File: config.mk
export PLATFORM = asap7
export DESIGN_NAME = dice_display_ctrl
export DESIGN_NICKNAME = d
export VERILOG_FILES = /design/src/rtl/dice_display_ctrl.sv
export SDC_FILE = /design/constraint.sdc
export NUM_CORES = 1
export LEC_CHECK = 0
export BUFFER_PORTS_ARGS = -buffer_cell BUFx2_ASAP7_75t_R
export CORE_MARGIN = 1.2
export CORE_UTILIZATION = 40
export CORNER = TC
export DETAILED_ROUTE_END_ITERATION = 8
export PLACE_DENSITY = 0.64
export REMOVE_ABC_BUFFERS = 1
export SLEW_MARGIN = 30
export SYNTH_ARGS = -nofsm -noshare
export SYNTH_HDL_FRONTEND = slang
export SYNTH_SLANG_ARGS = --single-unit
File: constraint.sdc
# times in ps, capacitances in fF
create_clock -name clk -period 750 [get_ports clk]
set_clock_uncertainty 5 [all_clocks]
set_input_delay 150 -clock clk [delete_from_list [all_inputs] [get_ports clk]]
set_output_delay 150 -clock clk [all_outputs]
set_load 2 [all_outputs]
File: src/rtl/dice_display_ctrl.sv
// dice_display_ctrl
//   Two-player dice round controller feeding a 7-segment encoder. Each
//   player's roll is latched through a valid/ready handshake. Once both dice
//   are in, the round is evaluated in one cycle and the result is held on the
//   display for HOLD_CYCLES cycles. The 1-2 outcome blinks during that hold.
//   Consecutive doubles are counted before the controller re-arms.
//
// Ports
//   clk, rst_n               : clock, synchronous active-low reset
//   dice1/roll1_valid/ready  : player 1 roll handshake
//   dice2/roll2_valid/ready  : player 2 roll handshake
//   digit, pattern, blank    : encoder controls (0=digit,1=all,2=bars,3=middle)
//   busy                     : evaluating or showing a result
//   round_done               : one-cycle pulse on return to collecting
//   roll_err                 : one-cycle pulse for an out-of-range roll
//   pasch_cnt                : saturating consecutive-doubles count
module dice_display_ctrl #(
  parameter int DICE_W      = 3,
  parameter int MAX_FACE    = 6,
  parameter int HOLD_CYCLES = 1000,
  parameter int BLINK_HALF  = 250,
  parameter int CNT_W       = 4
) (
  input  logic              clk,
  input  logic              rst_n,
  input  logic [DICE_W-1:0] dice1,
  input  logic              roll1_valid,
  output logic              roll1_ready,
  input  logic [DICE_W-1:0] dice2,
  input  logic              roll2_valid,
  output logic              roll2_ready,
  output logic [3:0]        digit,
  output logic [1:0]        pattern,
  output logic              blank,
  output logic              busy,
  output logic              round_done,
  output logic              roll_err,
  output logic [CNT_W-1:0]  pasch_cnt
);

  localparam int HOLD_W  = (HOLD_CYCLES > 1) ? $clog2(HOLD_CYCLES) : 1;
  localparam int BLINK_W = (BLINK_HALF > 1) ? $clog2(BLINK_HALF) : 1;

  localparam logic [1:0] PAT_DIGIT = 2'd0;
  localparam logic [1:0] PAT_ALL   = 2'd1;
  localparam logic [1:0] PAT_BARS  = 2'd2;
  localparam logic [1:0] PAT_MID   = 2'd3;

  typedef enum logic [1:0] {COLLECT, EVAL, SHOW} state_t;

  state_t               state_q, state_d;
  logic [DICE_W-1:0]    d1_q, d1_d, d2_q, d2_d;
  logic                 f1_q, f1_d, f2_q, f2_d;
  logic [3:0]           digit_q, digit_d;
  logic [1:0]           pattern_q, pattern_d;
  logic                 blank_q, blank_d;
  logic                 busy_q, busy_d;
  logic                 round_done_q, round_done_d;
  logic                 roll_err_q, roll_err_d;
  logic [CNT_W-1:0]     pasch_q, pasch_d;
  logic [HOLD_W-1:0]    hold_q, hold_d;
  logic [BLINK_W-1:0]   blink_q, blink_d;
  logic                 ok1, ok2;

  function automatic logic in_range(input logic [DICE_W-1:0] v);
    return (v != '0) && (int'(v) <= MAX_FACE);
  endfunction

  assign roll1_ready = (state_q == COLLECT) && !f1_q;
  assign roll2_ready = (state_q == COLLECT) && !f2_q;
  assign ok1         = in_range(dice1);
  assign ok2         = in_range(dice2);

  always_comb begin
    state_d      = state_q;
    d1_d         = d1_q;
    d2_d         = d2_q;
    f1_d         = f1_q;
    f2_d         = f2_q;
    digit_d      = digit_q;
    pattern_d    = pattern_q;
    blank_d      = blank_q;
    busy_d       = busy_q;
    round_done_d = 1'b0;
    roll_err_d   = 1'b0;
    pasch_d      = pasch_q;
    hold_d       = hold_q;
    blink_d      = blink_q;

    case (state_q)
      COLLECT: begin
        if (roll1_valid && roll1_ready && ok1) begin
          d1_d = dice1;
          f1_d = 1'b1;
        end
        if (roll2_valid && roll2_ready && ok2) begin
          d2_d = dice2;
          f2_d = 1'b1;
        end
        roll_err_d = (roll1_valid && roll1_ready && !ok1) ||
                     (roll2_valid && roll2_ready && !ok2);
        if (f1_d && f2_d) begin
          state_d = EVAL;
          busy_d  = 1'b1;
        end
      end

      EVAL: begin
        state_d = SHOW;
        hold_d  = '0;
        blink_d = '0;
        blank_d = 1'b0;
        if (d1_q == d2_q) begin
          digit_d   = 4'(d1_q);
          pattern_d = PAT_DIGIT;
          pasch_d   = (pasch_q == '1) ? pasch_q : pasch_q + 1'b1;
        end else begin
          digit_d = '0;
          pasch_d = '0;
          if ((d1_q == DICE_W'(1) && d2_q == DICE_W'(2)) ||
              (d1_q == DICE_W'(2) && d2_q == DICE_W'(1)))
            pattern_d = PAT_ALL;
          else if ((d1_q == DICE_W'(3)) || (d2_q == DICE_W'(3)))
            pattern_d = PAT_BARS;  // dice differ here, so at most one is 3
          else
            pattern_d = PAT_MID;
        end
      end

      SHOW: begin
        if (hold_q == HOLD_W'(HOLD_CYCLES - 1)) begin
          state_d      = COLLECT;
          f1_d         = 1'b0;
          f2_d         = 1'b0;
          digit_d      = '0;
          pattern_d    = PAT_MID;
          blank_d      = 1'b0;
          busy_d       = 1'b0;
          round_done_d = 1'b1;
        end else begin
          hold_d = hold_q + 1'b1;
          // blank is registered, so it toggles on the edge closing each half-period
          if (blink_q == BLINK_W'(BLINK_HALF - 1)) begin
            blink_d = '0;
            blank_d = (pattern_q == PAT_ALL) ? ~blank_q : 1'b0;
          end else begin
            blink_d = blink_q + 1'b1;
          end
        end
      end

      default: state_d = COLLECT;
    endcase
  end

  always_ff @(posedge clk) begin
    if (!rst_n) begin
      state_q      <= COLLECT;
      d1_q         <= '0;
      d2_q         <= '0;
      f1_q         <= 1'b0;
      f2_q         <= 1'b0;
      digit_q      <= '0;
      pattern_q    <= PAT_MID;
      blank_q      <= 1'b0;
      busy_q       <= 1'b0;
      round_done_q <= 1'b0;
      roll_err_q   <= 1'b0;
      pasch_q      <= '0;
      hold_q       <= '0;
      blink_q      <= '0;
    end else begin
      state_q      <= state_d;
      d1_q         <= d1_d;
      d2_q         <= d2_d;
      f1_q         <= f1_d;
      f2_q         <= f2_d;
      digit_q      <= digit_d;
      pattern_q    <= pattern_d;
      blank_q      <= blank_d;
      busy_q       <= busy_d;
      round_done_q <= round_done_d;
      roll_err_q   <= roll_err_d;
      pasch_q      <= pasch_d;
      hold_q       <= hold_d;
      blink_q      <= blink_d;
    end
  end

  assign digit      = digit_q;
  assign pattern    = pattern_q;
  assign blank      = blank_q;
  assign busy       = busy_q;
  assign round_done = round_done_q;
  assign roll_err   = roll_err_q;
  assign pasch_cnt  = pasch_q;

endmodule
==> results.toml, run 1 <==
[route]
vias_per_cell = 6.68
wire_per_inst_um = 1.67
wl_m2_um = 260
m4_wirelength_um = 46
wirelength_um = 578
vias = 2313
drt_pass1_iterations = 4
route.m3.wl_um = 256
drc = 0
drt_iter0_markers = 52
ant_nets = 0

[placed_design]
post-place-ws_ps = 404
hpwl_um = 423
gp_congestion = 0.539
dp_cells = 339
portBuffers = 24

[finish]
fillers = 409
drive_gt1_share_pct = 34.6
layout.nets = 290
area_growth_pct = 9.38
final_cells = 346
register_area_um2 = 12.0
multi_input_area_um2 = 18.2
antenna_cells = 0

[worst_setup_path]
cpPeakStageDelay_ps = 104
cp_max_fo = 15
cpLargestDelayFamily = "flip-flops"
worst_ep_arrival_time_ps = 224
cp_slowest_cell = "DFFHQNx1"
crit_path_end_kind = "output port"
critical_path_class = "reg2out"
cp_cell_sequence = "AND3x1 -> BUFx2"
crit_buf_inv = 1
worstSetupStartpointType = "flop"
worstPathRequired_ps = 595

[logic_synthesis]
ys_ff_latch = 41
yosysSeqAreaShare_pct = 36.3
syn_avg_cell_area_um2 = 0.127
ys.flop_type = "DFFHQNx1"
async_flop_share_pct = 0
synth_cells = 259
ys.warnings.count = 1
synth_cell_types = 38
synth_area_um2 = 33.0

[die]
start_util_pct = 41.0
rows = 33
core_um2 = 80.4
die_w_um = 11.5
die-area_um2 = 132
fp.dieH_um = 11.5
pin_count = 26

[grt]
grt_overflow = 0
grt_pass1_vias = 2166
grt_max_degree = 20
grt_pass1_wl_um = 974
track_usage_pct = 5.45

[status]
status = "finished clean"

[clocking]
cts_root_buffer = "BUFx2"
numCtsBuffers = 5
cts_tree = "done"
holdBufCountCts = 0
cts-htree-levels = 2
numClockSinks = 41
cts_setup_buffers = 0
clkLatencyLatePin_ps = 54
cts.clk_slew.worst_paths_ps = 38
cts_resized = 0
clk_path_buf_depth = 2

[timing]
hold_viol_final = 0
min_period_ps = 379
setup_tns_ps = 0
finalWorstSetupSlack_ps = 371
min_period_over_period_pct = 50.5
maxSlewViolCount = 0
slew-limit-headroom_pct = 65.1
setup_viol = 0
rsz0062_at_grt = "false"
tightest_slew_ps = 112
max_freq_mhz = 2640

[min_path]
holdCritPathClass = "reg2reg"

[power_and_ir_drop]
ir_drop_mv = 1.01
p_leak_uw = 0.0315
power.total_uw = 148
powerDensity_nw_per_um2 = 4090

[job]
drv_cap = 0
==> worst paths after layout <==
| check | startpoint | to | slack [ps] | depth (start not counted) |
|---|---|---|---|---|
| worst min-delay path | pasch_cnt[3]$_SDFFE_PN0P_ | pasch_cnt[3]$_SDFFE_PN0P_ | 50 | 1 |
| worst max register to register | state_q[0]$_SDFFE_PN0P_ | blink_q[7]$_SDFFE_PN0P_ | 414 | 5 |
| worst max-delay path | state_q[0]$_SDFFE_PN0P_ | roll1_ready | 371 | 2 |
| worst min register to register | pasch_cnt[3]$_SDFFE_PN0P_ | pasch_cnt[3]$_SDFFE_PN0P_ | 50 | 1 |
==> layout by cell type, fill, tap and decap left out, types with 2 or more instances in the layout <==
cell / synthesis / final
AOI21x1: 5 / 5
OA31x2: 2 / 2
AND2x2: 12 / 12
BUFx2: 6 / 30
NAND2x1: 12 / 12
AND4x1: 7 / 7
XNOR2x1: 2 / 2
OA222x2: 2 / 2
AND3x1: 15 / 15
OR2x2: 5 / 5
OR4x1: 10 / 10
NOR2x1: 11 / 11
XOR2x2: 3 / 3
OA22x2: 2 / 2
OA21x2: 16 / 16
OR5x1: 2 / 2
AND3x2: 2 / 2
OA211x2: 14 / 14
INVx1: 36 / 36
NOR3x1: 3 / 3
OR3x1: 12 / 12
OAI21x1: 9 / 9
AO21x1: 14 / 14
DFFHQNx1: 41 / 41
==> cell usage after synthesis, types with 3 or more instances <==
master	instances	area share, %
AND2x2	12	3.2
AND3x1	15	4.0
AND4x1	7	2.2
AO21x1	14	3.7
AOI21x1	5	1.8
BUFx2	6	1.3
BUFx6f	3	1.3
DFFHQNx1	41	36
INVx1	36	4.8
NAND2x1	12	3.2
NOR2x1	11	2.9
NOR3x1	3	1.5
OA211x2	14	5.0
OA21x2	16	5.0
OAI21x1	9	3.2
OR2x2	5	1.3
OR3x1	12	3.2
OR4x1	10	3.1
XOR2x2	3	1.5
==> registers in the layout (all words and copies together), names as in the netlist <==
name        flops
round_done      1
hold_q         10
digit           3
busy            1
blink_q         8
d2_q            3
pattern         2
blank           1
state_q         2
d1_q            3
f2_q            1
roll_err        1
pasch_cnt       4
f1_q            1
==> logic make-up (layout without fill, tap and decap cells) <==
family | Yosys count | after routing | share of synthesized area [%]
AND/OR/NAND/NOR | 94 | 94 | 27.6
other | 1 | 1 | 0.133
AO/OA/AOI/OAI | 70 | 70 | 24.6
XOR/XNOR | 6 | 6 | 3.01
buffers and inverters | 47 | 68 | 8.41
flip-flops | 41 | 41 | 36.3
==> through the flow <==
step	cell area (um^2)	hold WS, ps	utilization, %
final	36.0	49.8	44.9
after detailed placement	35.5	51.7	44.2
after floorplan	31.8	49.1	-
after global placement	35.5	51.6	44.2
after global routing	36.0	53.4	44.9
after CTS	36.0	50.3	44.9
==> per-layer routing <==
| layer | part of all wire [%] | vias to the layer above | GRT usage [%] |
|---|---|---|---|
| M1 | - | 942 | - |
| M2 | 45 | 1253 | 13.3 |
| M3 | 44 | 104 | 9.73 |
| M4 | 8.0 | 14 | 2.06 |
| M5 | 2.4 | 0 | 1.58 |
| M6 | 0 | 0 | 0 |
| M7 | 0 | - | 0 |
==> power by group <==
part           switching, uW  internal, uW  total [uW]
sequential              5.74          71.0        76.7
combinational           21.0          18.7        39.8
clock                   20.5          10.6        31.1
==> cell type report <==
type                    instances  share of cell area (%)
multi-input cells             170                    50.4
flip-flops and latches         41                    33.2
well taps                      66                    5.34
repair buffers                 24                    4.85
inverters                      37                    4.53
clock buffers                   7                    1.54
tie cells                       1                   0.121
No activity file was read; power rests on OpenSTA's default activity.
==> run 2, diff against run 1 <==
--- a/config.mk
+++ b/config.mk
@@ -10,7 +10,7 @@
 export CORE_UTILIZATION = 40
 export CORNER = TC
 export DETAILED_ROUTE_END_ITERATION = 8
-export PLACE_DENSITY = 0.64
+export PLACE_DENSITY = 0.66
 export REMOVE_ABC_BUFFERS = 1
 export SLEW_MARGIN = 30
 export SYNTH_ARGS = -nofsm -noshare
==> constraint.sdc (replaced) <==
# times in ps, capacitances in fF
create_clock -name clk -period 320 [get_ports clk]
set_clock_uncertainty 5 [all_clocks]
set_input_delay 64 -clock clk [delete_from_list [all_inputs] [get_ports clk]]
set_output_delay 64 -clock clk [all_outputs]
set_load 2 [all_outputs]
==> run 2 against run 1 <==
Effect of this change: non-clock buffer count increased by 6; sequential power increased by 130%; worst hold slack got worse by 18 ps; sequential cell count unchanged; final cell count increased by 2.0%; via count decreased by 0.13%; highest routed layer unchanged; combinational power increased by 150%; design area increased by 1.7%; register-to-register slack got worse by 400 ps; critical path depth increased by 3.
==> results.toml, run 2 (synthesized netlist as in run 1, its figures left out) <==
[status]
status = "finished clean"

[timing]
max_freq_mhz = 3270
tightest_slew_ps = 88.0
finalWorstSetupSlack_ps = 14.6
maxSlewViolCount = 0
fin_hold_ws_ps = 32.1
hold_viol_final = 0
min_period_over_period_pct = 95.4
setup_viol = 0
rsz0062_at_grt = "false"
slew-limit-headroom_pct = 72.5
min_period_ps = 305
setup_tns_ps = 0

[grt]
grt_pass1_wl_um = 950
grt_pass1_vias = 2154
track_usage_pct = 5.39
grt_max_degree = 20
grt_overflow = 0

[worst_setup_path]
cp_cell_sequence = "OR4x1 -> OR4x1 -> NAND2x2 -> OA211x2 -> OA21x2"
cp_slowest_cell = "DFFHQNx1"
cp_max_fo = 10
crit_buf_inv = 0
critical_path_class = "reg2reg"
worstSetupStartpointType = "flop"
worst_ep_arrival_time_ps = 344
worstPathRequired_ps = 359
crit_path_end_kind = "flop"
cpLargestDelayFamily = "simple AND/OR/NAND/NOR gates"
cpPeakStageDelay_ps = 84
path_common_cell = "OR4x1"

[die]
fp.dieH_um = 11.5
core_um2 = 80.4
rows = 33
die-area_um2 = 132
pin_count = 26
die_w_um = 11.5
start_util_pct = 41.0

[route]
ant_nets = 0
drc = 0
wire_per_inst_um = 1.64
vias_per_cell = 6.54
vias = 2310
wirelength_um = 579
drt_iter0_markers = 85
drt_pass1_iterations = 2

[finish]
drive_gt1_share_pct = 36.2
layout_common_cells = "41 x DFFHQNx1, 36 x INVx1, 30 x BUFx2, 16 x OA21x2, 15 x AND3x1"
antenna_cells = 0
top_register = "hold_q"
layout_commonest_cell = "DFFHQNx1"
largest_reg_flops = 10
layout.nets = 296
area_growth_pct = 11.2
fin_util_pct = 45.6

[clocking]
cts_setup_buffers = 0
holdBufCountCts = 0
cts_resized = 0
clkLatencyLatePin_ps = 54
cts-htree-levels = 2
cts.clk_slew.worst_paths_ps = 39
cts_root_buffer = "BUFx2"
numClockSinks = 41
cts_tree = "done"
numCtsBuffers = 5
clk_path_buf_depth = 2

[power_and_ir_drop]
power.switching_uw = 113
seqPwrFrac_pct = 50.3
powerDensity_nw_per_um2 = 9600
swShare_pct = 32.1
p_clk_share_pct = 21.5
p_int_uw = 239
p_comb_share_pct = 28.2
ir_drop_mv = 2.00
p_leak_uw = 0.0324
power.total_uw = 352

[placed_design]
gp_congestion = 0.542
post-place-ws_ps = 19.1
hpwl_um = 448
portBuffers = 24

[job]
drv_cap = 0

[min_path]
holdCritPathClass = "in2reg"
## run 2: worst paths after layout
kind	start	end	slack, ps	depth (start not counted)
setup / recovery	hold_q[5]$_SDFFE_PN0P_	hold_q[7]$_SDFFE_PN0P_	15	5
hold / removal	rst_n	blank$_SDFFE_PN0P_	32	2
setup reg to reg	hold_q[5]$_SDFFE_PN0P_	hold_q[7]$_SDFFE_PN0P_	15	5
hold reg to reg	pasch_cnt[3]$_SDFFE_PN0P_	pasch_cnt[3]$_SDFFE_PN0P_	50	1
## run 2: power groups by stage
| stage | registers, uW | clock network [uW] | logic [uW] |
|---|---|---|---|
| floorplan | 185 | 0 | 76.2 |
| global placement | 184 | 0 | 98.8 |
| detailed placement | 184 | 0 | 99.5 |
| CTS | 177 | 76.9 | 99.7 |
| global route | 177 | 81.1 | 105 |
| finish | 177 | 75.6 | 99.3 |
## run 2: stage by stage
stage	area, um^2	instances
5_1_grt	36.6	353
3_5_place_dp	36.0	345
4_1_cts	36.6	353
6_report	36.6	353
3_3_place_gp	36.0	345
2_1_floorplan	31.8	249
## run 2: cell type report
type / instances / area, um^2
tap: 66 / 1.92
clock inverter: 1 / 0.0729
sequential: 41 / 12.0
timing repair buffer: 30 / 2.27
tie: 1 / 0.0437
fill: 422 / 43.7
multi-input combinational: 170 / 18.2
clock buffer: 7 / 0.554
inverter: 37 / 1.63
## run 2: worst reg2reg max path, stage by stage (launching register included)
cell	delay [ps]
DFFHQNx1	84
OR4x1	45
OR4x1	70
NAND2x2	36
OA211x2	34
OA21x2	21
## run 2: layer usage
metal  wire length (um)  part of all wire [%]  track usage [%]
M6                    0                     0                0
M3                  265                    46             10.3
M5                   17                   2.9             1.91
M4                   42                   7.3             1.74
M2                  254                    44             12.4
M7                    0                     0                0
==> run 3, diff against run 2 <==
--- a/config.mk
+++ b/config.mk
@@ -6,13 +6,15 @@
 export NUM_CORES = 1
 export LEC_CHECK = 0
 export BUFFER_PORTS_ARGS = -buffer_cell BUFx2_ASAP7_75t_R
+export CELL_PAD_IN_SITES_DETAIL_PLACEMENT = 1
+export CELL_PAD_IN_SITES_GLOBAL_PLACEMENT = 1
 export CORE_MARGIN = 1.2
 export CORE_UTILIZATION = 40
 export CORNER = TC
 export DETAILED_ROUTE_END_ITERATION = 8
-export PLACE_DENSITY = 0.66
+export PLACE_DENSITY = 0.78
 export REMOVE_ABC_BUFFERS = 1
-export SLEW_MARGIN = 30
+export SLEW_MARGIN = 20
 export SYNTH_ARGS = -nofsm -noshare
 export SYNTH_HDL_FRONTEND = slang
 export SYNTH_SLANG_ARGS = --single-unit
==> run 3 against run 2 <==
Effect of this change: worst setup slack better by 0.77 ps; critical path type unchanged; routed wire length is 5.9% higher; combinational power hardly changed; sequential share of layout area hardly changed; global-route usage is 0.41 points higher.
==> results.toml, run 3 (synthesized netlist as in run 1, its figures left out) <==
[status]
status = "finished clean"

[min_path]
holdCritPathClass = "in2reg"
min_path_cells = 2

[placed_design]
hpwl_um = 464
gp_congestion = 0.543
portBuffers = 24

[clocking]
cts_resized = 0
clk_path_buf_depth = 2
holdBufCountCts = 0
cts_setup_buffers = 0
cts-htree-levels = 2
clkLatencyLatePin_ps = 55
cts.clk_slew.worst_paths_ps = 40
numCtsBuffers = 5
cts_tree = "done"
cts_root_buffer = "BUFx2"
numClockSinks = 41

[timing]
min_period_ps = 305
fin_hold_ws_ps = 26.7
hold_viol_final = 0
maxSlewViolCount = 0
rsz0062_at_grt = "false"
setup_tns_ps = 0
setup_viol = 0
min_period_over_period_pct = 95.2
slew-limit-headroom_pct = 73.3
tightest_slew_ps = 85.3
max_freq_mhz = 3280

[worst_setup_path]
r2r-start = "hold_q[5]$_SDFFE_PN0P_"
crit_start = "hold_q[5]$_SDFFE_PN0P_"
ff2ff_setup_slack_ps = 15
critical_path_class = "reg2reg"
crit_path_end_kind = "flop"
worstPathRequired_ps = 361
crit_path_end = "hold_q[8]$_SDFFE_PN0P_"
ff2ff_path_depth = 5
worstSetupStartpointType = "flop"
cp_max_fo = 10
worst_ep_arrival_time_ps = 346
r2r_end = "hold_q[8]$_SDFFE_PN0P_"

[finish]
top_register = "hold_q"
fin_util_pct = 45.6
largest_reg_flops = 10
area_growth_pct = 11.1
antenna_cells = 0
drive_gt1_share_pct = 36.0
layout_commonest_cell = "DFFHQNx1"
layout.nets = 295
layout_common_cells = "41 x DFFHQNx1, 36 x INVx1, 30 x BUFx2, 16 x OA21x2, 15 x AND3x1"

[grt]
track_usage_pct = 5.80
grt_pass1_vias = 2266
grt_max_degree = 20
grt_overflow = 0
grt_pass1_wl_um = 1030

[power_and_ir_drop]
ir_drop_mv = 1.98
p_leak_uw = 0.0324
powerDensity_nw_per_um2 = 9660

[route]
wire_per_inst_um = 1.74
wirelength_um = 613
vias_per_cell = 6.57
route.m3.wl_um = 278
drt_iter0_markers = 46
wl_m2_um = 274
drt_pass1_iterations = 3
vias = 2312
ant_nets = 0
m4_wirelength_um = 45
drc = 0

[job]
drv_cap = 0

[die]
die-area_um2 = 132
pin_count = 26
start_util_pct = 41.0
rows = 33
core_um2 = 80.4
die_w_um = 11.5
fp.dieH_um = 11.5
-- run 3: cell types whose count changed in the layout (fill, tap and decap cells not counted) --
cell	change
BUFx6f	+1
BUFx3	-2
-- run 3: worst min-delay path by stage --
stage	end	start
after global placement	pasch_cnt[3]$_SDFFE_PN0P_	pasch_cnt[3]$_SDFFE_PN0P_
final	hold_q[7]$_SDFFE_PN0P_	rst_n
after floorplan	pasch_cnt[3]$_SDFFE_PN0P_	pasch_cnt[3]$_SDFFE_PN0P_
after global routing	hold_q[7]$_SDFFE_PN0P_	rst_n
after detailed placement	pasch_cnt[3]$_SDFFE_PN0P_	pasch_cnt[3]$_SDFFE_PN0P_
after CTS	hold_q[7]$_SDFFE_PN0P_	rst_n
-- run 3: final cells by class --
type                    count  area, um^2
well taps                  66        1.92
multi-input cells         170        18.2
tie cells                   1      0.0437
fillers                   550        43.7
repair buffers             29        2.25
clock buffers               7       0.554
flip-flops and latches     41        12.0
inverters                  37        1.63
clock inverters             1      0.0729
-- run 3: stage by stage --
stage | cells | area, um^2 | power [uW] | setup slack (ps)
CTS | 352 | 36.6 | 355 | 15.6
finish | 352 | 36.6 | 354 | 15.4
detailed placement | 344 | 36.0 | 284 | 18.5
global route | 352 | 36.6 | 366 | 7.60
floorplan | 249 | 31.8 | 261 | 21.0
global placement | 344 | 36.0 | 283 | 21.2
-- run 3: power by group --
group,switching [uW],internal (uW)
logic,52.6,46.4
clock network,51.2,26.0
registers,11.2,166
total,115,239
-- run 3: per-layer routing --
layer,track usage (%),vias up,part of all wire (%)
M1,-,953,-
M2,13.9,1247,45
M3,10.9,96,45
M4,1.83,16,7.3
M5,1.61,0,2.3
M6,0,0,0
M7,0,-,0
-- run 3: worst max-delay path, stage by stage, from the launching register on --
cell and delay [ps]:
DFFHQNx1 85, OR4x1 45, OR4x1 70, NAND2x2 34, OA211x2 34, OA21x2 21
